**src/rtl/data_memory_arbiter.sv**
```systemverilog
// data_memory_arbiter: two-port round-robin arbiter and sequencer in front of
// Data_Memory. Port 0 is the core load/store stage, port 1 the debug/loader.
// Each granted request is latched, driven for ACCESS_CYCLES cycles, then
// acknowledged with a one-cycle pulse on the owning port.
module data_memory_arbiter #(
  parameter int ADDR_WIDTH    = 64,
  parameter int DATA_WIDTH    = 64,
  parameter int ACCESS_CYCLES = 1
) (
  input  logic                  clk,
  input  logic                  reset,
  input  logic                  req0,
  input  logic                  req1,
  input  logic                  we0,
  input  logic                  we1,
  input  logic [ADDR_WIDTH-1:0] addr0,
  input  logic [ADDR_WIDTH-1:0] addr1,
  input  logic [DATA_WIDTH-1:0] wdata0,
  input  logic [DATA_WIDTH-1:0] wdata1,
  output logic                  ack0,
  output logic                  ack1,
  output logic [DATA_WIDTH-1:0] rdata0,
  output logic [DATA_WIDTH-1:0] rdata1,
  output logic [ADDR_WIDTH-1:0] Mem_Addr,
  output logic [DATA_WIDTH-1:0] Write_Data,
  output logic                  MemWrite,
  output logic                  MemRead,
  input  logic [DATA_WIDTH-1:0] Read_Data
);

  localparam logic [1:0] IDLE   = 2'd0;
  localparam logic [1:0] ACCESS = 2'd1;
  localparam logic [1:0] ACK    = 2'd2;

  // Counter only has to reach ACCESS_CYCLES-1, so it never wraps in an access.
  localparam int              CNT_W    = (ACCESS_CYCLES > 1) ? $clog2(ACCESS_CYCLES) : 1;
  localparam logic [CNT_W-1:0] CNT_LAST = CNT_W'(ACCESS_CYCLES - 1);

  logic [1:0]            state_r;
  logic [CNT_W-1:0]      cnt_r;
  logic                  gnt_r;
  logic                  last_grant_r;
  logic                  op_r;

  logic                  grant_valid_s;
  logic                  grant_port_s;
  logic [ADDR_WIDTH-1:0] sel_addr_s;
  logic [DATA_WIDTH-1:0] sel_wdata_s;
  logic                  sel_we_s;

  // Round-robin pick: a tie goes to the port that was not served last.
  always_comb begin
    grant_valid_s = 1'b0;
    grant_port_s  = 1'b0;
    if (req0 && req1) begin
      grant_valid_s = 1'b1;
      grant_port_s  = ~last_grant_r;
    end else if (req0) begin
      grant_valid_s = 1'b1;
      grant_port_s  = 1'b0;
    end else if (req1) begin
      grant_valid_s = 1'b1;
      grant_port_s  = 1'b1;
    end else begin
      grant_valid_s = 1'b0;
      grant_port_s  = 1'b0;
    end
  end

  // Request fields of the port about to be granted.
  always_comb begin
    sel_addr_s  = addr0;
    sel_wdata_s = wdata0;
    sel_we_s    = we0;
    if (grant_port_s) begin
      sel_addr_s  = addr1;
      sel_wdata_s = wdata1;
      sel_we_s    = we1;
    end else begin
      sel_addr_s  = addr0;
      sel_wdata_s = wdata0;
      sel_we_s    = we0;
    end
  end

  // Sequencer: IDLE grants and latches, ACCESS drives memory, ACK pulses.
  always_ff @(posedge clk or negedge reset) begin
    if (!reset) begin
      state_r      <= IDLE;
      cnt_r        <= '0;
      gnt_r        <= 1'b0;
      last_grant_r <= 1'b1;
      op_r         <= 1'b0;
      ack0         <= 1'b0;
      ack1         <= 1'b0;
      rdata0       <= '0;
      rdata1       <= '0;
      Mem_Addr     <= '0;
      Write_Data   <= '0;
      MemWrite     <= 1'b0;
      MemRead      <= 1'b0;
    end else begin
      case (state_r)
        IDLE: begin
          if (grant_valid_s) begin
            Mem_Addr     <= sel_addr_s;
            Write_Data   <= sel_wdata_s;
            op_r         <= sel_we_s;
            MemWrite     <= sel_we_s;
            MemRead      <= ~sel_we_s;
            gnt_r        <= grant_port_s;
            last_grant_r <= grant_port_s;
            cnt_r        <= '0;
            state_r      <= ACCESS;
          end else begin
            state_r      <= IDLE;
          end
        end
        ACCESS: begin
          if (cnt_r == CNT_LAST) begin
            // Writes leave the port's read data untouched.
            if (!op_r) begin
              if (gnt_r) begin
                rdata1 <= Read_Data;
              end else begin
                rdata0 <= Read_Data;
              end
            end
            MemRead  <= 1'b0;
            MemWrite <= 1'b0;
            ack0     <= ~gnt_r;
            ack1     <= gnt_r;
            state_r  <= ACK;
          end else begin
            cnt_r    <= cnt_r + 1'b1;
          end
        end
        ACK: begin
          ack0    <= 1'b0;
          ack1    <= 1'b0;
          state_r <= IDLE;
        end
        default: begin
          ack0     <= 1'b0;
          ack1     <= 1'b0;
          MemRead  <= 1'b0;
          MemWrite <= 1'b0;
          state_r  <= IDLE;
        end
      endcase
    end
  end

endmodule

```
**config.mk**
```make
export PLATFORM = asap7
export DESIGN_NAME = data_memory_arbiter
export DESIGN_NICKNAME = d
export VERILOG_FILES = /design/src/rtl/data_memory_arbiter.sv
export SDC_FILE = /design/constraint.sdc
export NUM_CORES = 1
export LEC_CHECK = 0
export ABC_AREA = 1
export ABC_CLOCK_PERIOD_IN_PS = 280
export BUFFER_PORTS_ARGS = -buffer_cell BUFx2_ASAP7_75t_R
export CAP_MARGIN = 15
export CORE_ASPECT_RATIO = 2
export CORE_UTILIZATION = 35
export CORNER = TC
export DETAILED_ROUTE_END_ITERATION = 6
export PLACE_DENSITY = 0.72
export SYNTH_ARGS = -nofsm -noshare
export SYNTH_HDL_FRONTEND = slang
export SYNTH_SLANG_ARGS = --single-unit
export TNS_END_PERCENT = 1
```
**constraint.sdc**
```tcl
# times in ps, capacitances in fF
create_clock -name clk -period 280 [get_ports clk]
set_input_delay 0 -clock clk [delete_from_list [all_inputs] [get_ports clk]]
set_output_delay 0 -clock clk [all_outputs]
set_load 2 [all_outputs]
```
**Word-level counts from Yosys, hierarchy flattened**

Cells that the tools add are included.
Widths: inputs -> output; s select.

- Flip-flop bits (word level): 266
- Bits of input ports: 326
- Output and inout bits: 260
- Logic and storage cells: 57

- Add/sub/neg operators: 1
- Eq/ne operators: 4
- Mux-type cells: 23
- Bitwise gates (word level): 7
- Reductions and logical operators: 9

Operators with widths:

| cell | number |
|---|---|
| $mux 64 | 2 |
| $mux 1 | 14 |
| $reduce_and 4->1 | 2 |
| $not 1->1 | 7 |
| $pmux 1 s2 | 3 |
| $pmux 1 s3 | 2 |
| $reduce_and 2->1 | 3 |
| $ne 2x2->1 const B | 2 |
| $pmux 2 s2 | 1 |
| $reduce_and 3->1 | 1 |
| $eq 2x1->1 const B | 1 |
| $eq 2x2->1 const B | 1 |
| $logic_not 2->1 | 1 |
| $mux 2 | 1 |
| $reduce_bool 2->1 | 1 |
| $add 1x1->1 const B | 1 |
| $logic_and 1x1->1 | 1 |

**Longest topological paths before layout**

Gate-level depths: netlist of run 1.

- Depth after elaboration: 7
- Gate-level depth with buffers: 8
- Mapped depth without buffers: 6

**Least setup slack after synthesis of run 1**

No wires, ideal clock.

- Path kind: register to register
- Start point: register state_r[0]
- End point: register Mem_Addr[0]
- Library setup time: 24.3 ps
- Arrival time: 231.6 ps
- Data required time: 255.7 ps
- Slack: 24.1 ps
- Cell stages (with the launch flop): 8
- Buffers on the path: 2
- Period minus slack after synthesis: 255.9 ps
- Cell sequence: DFFASRHQNx1 NAND2x1 NOR2x2 INVx2 BUFx4f BUFx2 NAND2x1 OAI21x1

- Longest elaborated chain between the ends: 2

RTL lines:

| element | RTL line | text |
|---|---|---|
| start, declared | 39 | `logic [1:0] state_r;` |
| start signal, assigned | 89 | `state_r <= IDLE;` |
| start signal, assigned | 114 | `state_r <= ACCESS;` |
| start signal, assigned | 116 | `state_r <= IDLE;` |
| $logic_not 2->1 | 103 | `case (state_r)` |
| $reduce_and 2->1 (no source line) | - |  |
| end signal, assigned | 106 | `Mem_Addr <= sel_addr_s;` |
| end, declared | 24 | `output logic [ADDR_WIDTH-1:0] Mem_Addr,` |

No other way between the ends.
A chain may end at the register's enable or synchronous reset.

**Final worst setup path of run 1**

- Start point: register state_r[0]
- End point: register Write_Data[53]

- Longest elaborated chain between the ends: 2

RTL lines:

| element | RTL line | text |
|---|---|---|
| $logic_not 2->1 | 103 |  |
| $reduce_and 2->1 (no source line) | - |  |
| end signal, assigned | 107 | `Write_Data <= sel_wdata_s;` |
| end, declared | 25 | `output logic [DATA_WIDTH-1:0] Write_Data,` |

No other way between the ends.

==> results by group, run 1 <==
Outcome
  • Status: finished with violations
  • Failing checks: hold timing, setup timing

Die
  • Die Area: 718 µm²
  • Die X: 19.5 µm
  • Row count: 129
  • DIE HEIGHT: 36.9 µm
  • Initial Util: 35.2%
  • Core area: 606 µm²
  • # IOs: 586

Route
  • DRC: 0
  • Antenna Nets Post-Route: 0
  • Vias post-DR: 25135
  • Via-per-instance ratio: 6.54
  • DR pass1 iterations: 6
  • Initial DRC Count: 511
  • Routed WL: 9350 µm
  • DR WL/cell: 2.43 µm

GRT
  • Vias in the first global route: 18688
  • First-pass GRT wire length: 10900 µm
  • GRT Total Usage: 12.0%
  • Gr ovfl total: 0
  • Largest net degree at the start of global routing: 66

Setup path
  • Reg2Reg Setup Slack: -3 ps
  • Crit Path Max Fanout: 20
  • Startpoint types: flop
  • CP required: 343 ps
  • Worst-case reg-to-reg path depth: 7
  • Crit path capture: Write_Data[53]$_DFFE_PN0P_
  • CP peak stage delay: 69 ps
  • Crit-path cells: NAND2x1 > NOR2x2 > BUFx6f > BUFx6f > OAI21x1 > BUFx2 > OAI21x1
  • Reg-to-Reg End: Write_Data[53]$_DFFE_PN0P_
  • Crit path DAT: 346 ps
  • Critical Path Source: state_r[0]$_DFF_PN0_
  • Crit Path Class: flop to flop
  • Nature of the critical path endpoint: flop
  • Worst r2r src: state_r[0]$_DFF_PN0_
  • Slowest CP cell: DFFASRHQNx1

Clock network
  • Worst skew pair latency: 88 ps
  • Clock Sinks: 265
  • Bufs on Longest Clock Path: 3
  • CTS Buf Count: 15
  • H-Tree Depth: 1
  • CTS tree: done
  • Clock transition at the registers of the reported paths: 19 ps
  • Clock Root Buffer: BUFx8

Power
  • Pleak: 263 nW
  • Clock share of power: 10.8%
  • Pwr dens: 20600 nW/µm²
  • Internal power: 0.00409 W
  • Maximum vdd drop: 7.11 mV
  • Register share of total power: 28.5%
  • Final Total Pwr: 0.00755 W
  • Net Sw Power: 0.00347 W
  • Comb pwr share: 60.7%
  • Switching Share: 45.9%

Place
  • DP HPWL: 5150 µm
  • Routability congestion estimate: 0.604
  • Buffers on Ports: 585

Synthesis
  • Ys Warns: 1
  • Synth cell types: 16
  • Register area share after synthesis: 47.1%
  • Synth top area share: 47.1%
  • Synthesized area: 213 µm²
  • Top cell type by total area after synthesis: DFFASRHQNx1
  • Post-Syn Instances: 1573
  • Avg Inst Size Synth: 0.136 µm²
  • #FFs+latches synth: 265
  • Synth top area cells: DFFASRHQNx1, OAI21x1, NOR2x1

Cells and area
  • Most common cell after layout, fill and taps aside: BUFx2
  • Nets@finish: 3901
  • Share of cells above drive strength 1: 52.0%
  • ANT cells: 0
  • Area delta synth->final: 72.1%
  • Final Util: 60.7%
  • Most frequent cells in the layout: BUFx2, OAI21x1, INVx1, DFFASRHQNx1, TIEHIx1

Hold path
  • Worst Hold Depth: 5
  • Hold WC Path Type: input pin to flop

Timing
  • Clock skew after layout: 9.79 ps
  • FMAX: 3.54 GHz
  • Hold slack: -26.4 ps
  • RSZ-0062 raised after global routing: yes
  • Crit path time final: 283 ps
  • Slew Limit Headroom: 54.9%
  • Final-report hold violation count: 110
  • Final Max Tran Viols: 0
  • Final period util: 101%
  • Setup-failing EPs final: 1
  • Slew @ Worst Pin: 144 ps
  • Final Worst Setup Slack: -2.65 ps

Flow run
  • Max-cap violation count: 0
==> state kept, by name (all words and copies together) (netlist names) <==
name          count
MemRead           1
MemWrite          1
Mem_Addr         64
Write_Data       64
ack0              1
ack1              1
gnt_r             1
last_grant_r      1
op_r              1
rdata0           64
rdata1           64
state_r           2
==> power by group through the flow <==
stage	Combinational, W	Sequential [W]	Clock, W
6_report	0.00459	0.00215	0.000813
5_1_grt	0.00475	0.00217	0.000843
4_1_cts	0.00412	0.00212	0.000813
3_5_place_dp	0.00387	0.00215	0
3_3_place_gp	0.00385	0.00214	0
2_1_floorplan	0.00275	0.00212	0
==> worst min-delay path by stage <==
stage | from | end
after global placement | reset | rdata0[22]$_DFFE_PN0P_
final | wdata0[38] | Write_Data[38]$_DFFE_PN0P_
after floorplan | reset | last_grant_r$_DFFE_PN1P_
after detailed placement | reset | rdata0[22]$_DFFE_PN0P_
after global routing | wdata0[38] | Write_Data[38]$_DFFE_PN0P_
after CTS | wdata0[2] | Write_Data[2]$_DFFE_PN0P_
==> layer usage <==
metal  vias to the layer above  routed length [µm]  global-route usage, %
M7                           -                   0                      0
M6                           0                   2                      0
M5                          14                 333                   1.92
M4                         285                2020                   7.96
M3                        3335                4280                   21.9
M2                       12897                2720                   27.4
M1                        8604                   -                      -
==> layout make-up <==
class                           count  area, µm²
Fill cell                        2130        238
Timing Repair Buffer             1833        137
Sequential cell                   265        100
Multi-Input combinational cell    859       89.6
Inverter                          336       14.8
Tie cell                          265       11.6
Tap cell                          258       7.52
Clock buffer                       19       5.03
Clock inverter                      7      0.889
==> cells by family (layout without fill, tap and decap cells) <==
kind of cell,Yosys count,count (layout),share of synthesized area (%)
buffers and inverters,448,2195,10.9
AOI/OAI and AO/OA,458,458,25.0
and+or+nand+nor,401,401,17.0
DFF,265,265,47.1
other,1,265,0.0205
==> synth_stat cells <==
library cell and n:
AO21x1 2, BUFx2 87, NOR2x1 195, INVx1 335, BUFx3 24, DFFASRHQNx1 265
AOI21x1 66, NAND2x1 138, BUFx4f 1, INVx2 1, NAND3x1 2, OAI21x1 390
NOR2x2 1, NAND2x2 1, TIEHIx1 1, AND4x1 64
==> metrics by stage <==
step / setup WS, ps / instances / TNS (ps) / cell area (µm²) / hold WS (ps)
after floorplan: 24.1 / 1837 / 0 / 225 / -26.7
final: -2.65 / 3842 / -2.65 / 367 / -26.4
after detailed placement: 13.9 / 2639 / 0 / 275 / 16.3
after CTS: 3.32 / 3199 / 0 / 320 / -73.1
after global placement: 17.2 / 2639 / 0 / 275 / 16.5
after global routing: -9.09 / 3842 / -37.7 / 367 / -29.5
==> timing repair <==
action	4_1_cts	5_1_grt
setup buffers	0	2
hold endpoints to repair	527	207
hold buffers	534	641
endpoints found under the setup margin	0	44
==> critical path: cells and delay by family (launching register included) <==
kind,cells,cell delay [ps]
AOI/OAI and AO/OA,2,36
DFF,1,69
and+or+nand+nor,2,43
buffers and inverters,3,89
(Power assumes the default switching activity.)
==> run 2: changes to the inputs <==
Settings changed: REMOVE_ABC_BUFFERS from default to 1.
==> results by group, run 2 (same netlist as run 1, synthesis figures left out) <==
Clock network
  • CTS tree: done
  • Clock Root Buffer: BUFx8
  • Clock Sinks: 265
  • CTS Buf Count: 15
  • H-Tree Depth: 1
  • Bufs on Longest Clock Path: 3
  • Clock transition at the registers of the reported paths: 20 ps
  • Worst skew pair latency: 84 ps

Setup path
  • Crit Path Max Fanout: 104
  • Crit path max-delay family: flip-flops
  • Crit path DAT: 352 ps
  • Crit Path Class: flop to flop
  • Slowest CP cell: DFFASRHQNx1
  • CP required: 342 ps
  • Reg2Reg Setup Slack: -10 ps
  • Worst Path Buf+Inv: 1
  • Worst r2r src: op_r$_DFFE_PN0P_
  • Startpoint types: flop
  • Critical Path Source: op_r$_DFFE_PN0P_
  • CP peak stage delay: 90 ps
  • Crit-path cells: BUFx24 > AND4x1 > NOR2x1
  • Nature of the critical path endpoint: flop

Route
  • DR pass1 iterations: 4
  • Vias post-DR: 25210
  • Routed WL: 9370 µm
  • Initial DRC Count: 661
  • DR WL/cell: 2.45 µm
  • M4 wire length: 2250 µm
  • DR WL M3: 4080 µm
  • Via-per-instance ratio: 6.58
  • DRC: 0
  • Wl on M2: 2710 µm
  • Antenna Nets Post-Route: 0
  • Top Layer Used: M6

Timing
  • Slew @ Worst Pin: 208 ps
  • Final period util: 103%
  • Slew Limit Headroom: 34.9%
  • Final Max Tran Viols: 0
  • Final-report hold violation count: 117
  • Final Worst Setup Slack: -9.60 ps
  • FMAX: 3.45 GHz
  • Crit path time final: 290 ps
  • Setup-failing EPs final: 33
  • RSZ-0062 raised after global routing: yes
  • Hold slack: -24.8 ps
  • Clock skew after layout: 6.91 ps

Power
  • Net Sw Power: 0.00346 W
  • Internal power: 0.00407 W
  • Clock share of power: 10.9%
  • Maximum vdd drop: 9.87 mV
  • Comb pwr share: 60.5%
  • Register share of total power: 28.6%
  • Pleak: 262 nW
  • Pwr dens: 20500 nW/µm²
  • Switching Share: 46.0%

Cells and area
  • Fillers: 2129
  • Fin area: 367 µm²
  • Area of the multi-input gates: 89.6 µm²
  • Final Util: 60.6%
  • FF/Latch Area: 100 µm²
  • Most common cell after layout, fill and taps aside: BUFx2
  • ANT cells: 0
  • Area delta synth->final: 72.1%
  • Most frequent cells in the layout: BUFx2, OAI21x1, INVx1, DFFASRHQNx1, TIEHIx1
  • Nets@finish: 3890
  • Share of cells above drive strength 1: 51.8%

Place
  • Buffers on Ports: 585
  • DP HPWL: 5340 µm
  • Placed instance area: 275 µm²
  • Routability congestion estimate: 0.605

GRT
  • GRT Total Usage: 12.3%
  • Largest net degree at the start of global routing: 105
  • Vias in the first global route: 18611
  • First-pass GRT wire length: 11100 µm
  • Gr ovfl total: 0

Die
  • Row count: 129
  • Initial Util: 35.2%
  • Die Area: 718 µm²
  • # IOs: 586
  • Die X: 19.5 µm
  • DIE HEIGHT: 36.9 µm
  • Core area: 606 µm²

Outcome
  • Status: finished with violations
  • Failing checks: hold timing, setup timing

Hold path
  • HP Start: addr0[24]
  • Hold WC Path Type: input pin to flop

Flow run
  • Max-cap violation count: 0
==> run 2: changes by cell type in the layout (fill, tap and decap cells not counted), moves of 2 or more <==
| cell | before | now |
|---|---|---|
| BUFx6f | 33 | 27 |
| CKINVDCx5p33 | 0 | 2 |
| BUFx3 | 35 | 32 |
| INVx3 | 4 | 1 |
| BUFx24 | 0 | 3 |
| BUFx2 | 1759 | 1756 |
| BUFx8 | 7 | 9 |
==> run 2: per-layer routing <==
| layer | GRT usage, % | up-vias |
|---|---|---|
| M7 | 0 | - |
| M4 | 8.60 | 254 |
| M6 | 0 | 0 |
| M3 | 22.1 | 3477 |
| M5 | 2.12 | 12 |
| M1 | - | 8581 |
| M2 | 28.1 | 12886 |
==> run 2: worst paths after layout <==
| kind | to | cells after the start |
|---|---|---|
| setup / recovery | rdata0[20]$_DFFE_PN0P_ | 3 |
| min in group asynchronous | Mem_Addr[20]$_DFFE_PN0P_ | 6 |
| max in group asynchronous | rdata1[51]$_DFFE_PN0P_ | 8 |
| hold / removal | Mem_Addr[24]$_DFFE_PN0P_ | 5 |
| hold reg to reg | last_grant_r$_DFFE_PN1P_ | 1 |
| setup reg to reg | rdata0[20]$_DFFE_PN0P_ | 3 |
==> run 2: worst register-to-register path, stage by stage (launching register included) <==
cell and delay, ps:
DFFASRHQNx1 90, BUFx24 53, AND4x1 112, NOR2x1 14
==> run 2: repair_timing <==
item,in CTS,in global routing
endpoints found under the hold margin,493,192
setup endpoints to repair,0,22
hold buffers,533,639
setup buffers,0,4
==> run 2: final cells by class <==
type / count / share of cell area [%]
inverter: 336 / 4.03
clock inverter: 4 / 0.234
multi-input combinational: 859 / 24.4
clock buffer: 21 / 1.46
tie: 265 / 3.16
timing repair buffer: 1822 / 37.3
sequential: 265 / 27.4
tap: 258 / 2.05
==> run 2: metrics by stage <==
step	power, W	setup TNS [ps]	worst slack (ps)	std cells
floorplan	0.00474	-184388	-957	1725
global placement	0.00601	0	16.1	2629
detailed placement	0.00605	0	15.6	2629
CTS	0.00706	0	1.93	3187
global route	0.00774	-121	-7.63	3830
finish	0.00753	-95.0	-9.60	3830
==> run 2: power groups by stage <==
stage	registers [W]	clock network [W]	logic, W
detailed placement	0.00215	0	0.00390
CTS	0.00212	0.000820	0.00412
global route	0.00217	0.000850	0.00471
global placement	0.00214	0	0.00387
finish	0.00216	0.000821	0.00455
floorplan	0.00219	0	0.00255
==> run 3: changes to the inputs <==
Settings changed: ABC_CLOCK_PERIOD_IN_PS 280 to 250, PLACE_DENSITY 0.72 to 0.74, REMOVE_ABC_BUFFERS 1 to default.
Clock period 280 ps to 250 ps, I/O delays scaled along.
==> results by group, run 3 (same netlist as run 1, synthesis figures left out) <==
Outcome
  • Status: finished with violations
  • Failing checks: hold timing, setup timing

Flow run
  • Max-cap violation count: 0

Cells and area
  • Most frequent cells in the layout: BUFx2, OAI21x1, INVx1, DFFASRHQNx1, TIEHIx1
  • Nets@finish: 3924
  • Most common cell after layout, fill and taps aside: BUFx2
  • Fillers: 1930
  • Area delta synth->final: 75.8%
  • ANT cells: 0
  • Share of cells above drive strength 1: 52.9%
  • Final Util: 61.9%

Place
  • Routability congestion estimate: 0.604
  • DP HPWL: 5070 µm
  • Pre-CTS setup slack: -4.41 ps
  • Buffers on Ports: 585

Clock network
  • Clock Sinks: 265
  • Clock transition at the registers of the reported paths: 23 ps
  • Clock Root Buffer: BUFx8
  • CTS tree: done
  • Bufs on Longest Clock Path: 3
  • CTS Buf Count: 15
  • Worst skew pair latency: 89 ps
  • H-Tree Depth: 1

GRT
  • GRT Total Usage: 12.1%
  • Largest net degree at the start of global routing: 81
  • First-pass GRT wire length: 11000 µm
  • Vias in the first global route: 18873
  • Gr ovfl total: 0

Timing
  • Final-report hold violation count: 125
  • Setup-failing EPs final: 27
  • Slew @ Worst Pin: 253 ps
  • TNS Setup: -45.1 ps
  • RSZ-0062 raised after global routing: yes
  • FMAX: 3.91 GHz
  • Clock skew after layout: 11.8 ps
  • Final Max Tran Viols: 0
  • Final Worst Setup Slack: -5.67 ps
  • Final period util: 102%
  • Hold slack: -29.0 ps
  • Slew Limit Headroom: 20.8%
  • Crit path time final: 256 ps

Setup path
  • Reg2Reg Setup Slack: -6 ps
  • Crit Path Max Fanout: 9
  • Nature of the critical path endpoint: flop
  • Reg-to-Reg End: Mem_Addr[1]$_DFFE_PN0P_
  • Critical Path Source: state_r[1]$_DFF_PN0_
  • CP required: 312 ps
  • Worst-case reg-to-reg path depth: 7
  • Crit Path Class: flop to flop
  • Worst r2r src: state_r[1]$_DFF_PN0_
  • Crit path DAT: 317 ps
  • Startpoint types: flop

Die
  • Die X: 19.5 µm
  • # IOs: 586
  • Die Area: 718 µm²
  • DIE HEIGHT: 36.9 µm
  • Initial Util: 35.2%
  • Core area: 606 µm²
  • Row count: 129

Power
  • Maximum vdd drop: 13.0 mV
  • Pwr dens: 23000 nW/µm²
  • Pleak: 274 nW

Hold path
  • Worst hold endpoint: Mem_Addr[50]$_DFFE_PN0P_
  • HP Start: addr1[50]
  • Hold WC Path Type: input pin to flop
  • Worst Hold Depth: 5

Route
  • Vias post-DR: 25718
  • Via-per-instance ratio: 6.66
  • DR WL/cell: 2.58 µm
  • Antenna Nets Post-Route: 0
  • DR pass1 iterations: 7
  • Initial DRC Count: 587
  • DRC: 0
  • Routed WL: 9960 µm
run 3: cell types whose count changed in the layout (fill, tap and decap cells not counted), moves of 3 or more:
cell,change
BUFx3,-13
NAND2x2,+19
BUFx12f,+19
NAND2x1,-19
BUFx4f,+5
BUFx16f,+3
BUFx10,+4
BUFx6f,+10
BUFx2,+9
run 3: power breakdown:
| group | switching (W) | internal (W) |
|---|---|---|
| clock network | 0.000452 | 0.000448 |
| logic | 0.00327 | 0.00202 |
| registers | 0.000240 | 0.00218 |
| total | 0.00396 | 0.00465 |
run 3: worst max path at each step:
| stage | to | cells past startpoint |
|---|---|---|
| global placement | rdata0[10]$_DFFE_PN0P_ | 8 |
| global route | Write_Data[4]$_DFFE_PN0P_ | 7 |
| floorplan | Mem_Addr[0]$_DFFE_PN0P_ | 7 |
| finish | Mem_Addr[1]$_DFFE_PN0P_ | 7 |
| CTS | rdata0[49]$_DFFE_PN0P_ | 8 |
| detailed placement | rdata0[7]$_DFFE_PN0P_ | 8 |
run 3: stage by stage:
stage	hold slack [ps]	power (W)	area, µm²	instances
global placement	9.57	0.00671	276	2640
global route	-32.0	0.00882	375	3864
finish	-29.0	0.00861	375	3864
detailed placement	9.86	0.00676	276	2640
CTS	-70.3	0.00782	321	3199
floorplan	-26.7	0.00546	225	1837
run 3: final cells by class:
type | instances | area, µm² | area share, %
Clock buffer | 21 | 5.28 | 1.41
Clock inverter | 4 | 0.379 | 0.101
Timing Repair inverter | 1 | 0.117 | 0.0311
Multi-Input combinational cell | 859 | 90.8 | 24.2
Sequential cell | 265 | 100 | 26.8
Tie cell | 265 | 11.6 | 3.09
Timing Repair Buffer | 1855 | 144 | 38.4
Inverter | 336 | 14.9 | 3.96
Tap cell | 258 | 7.52 | 2.01
run 3: routing by layer:
metal | track usage [%] | wire, µm
M3 | 22.5 | 4550
M7 | 0 | 0
M5 | 1.92 | 457
M4 | 8.10 | 2230
M6 | 0 | 10
M2 | 27.4 | 2710
run 3: critical path, cell delays in order (launching register included):
cell and delay [ps]:
DFFASRHQNx1 68, NAND2x1 23, NOR2x2 21, BUFx6f 26, BUFx12f 23, BUFx6f 25, OAI21x1 17, OAI21x1 17
run 3: repair_timing:
item	CTS	global route
hold buffers	534	645
cloned	0	12
setup endpoints to repair	53	209
gates resized for setup	6	93
pin swaps	0	27
setup buffers	0	8
hold endpoints to repair	525	187
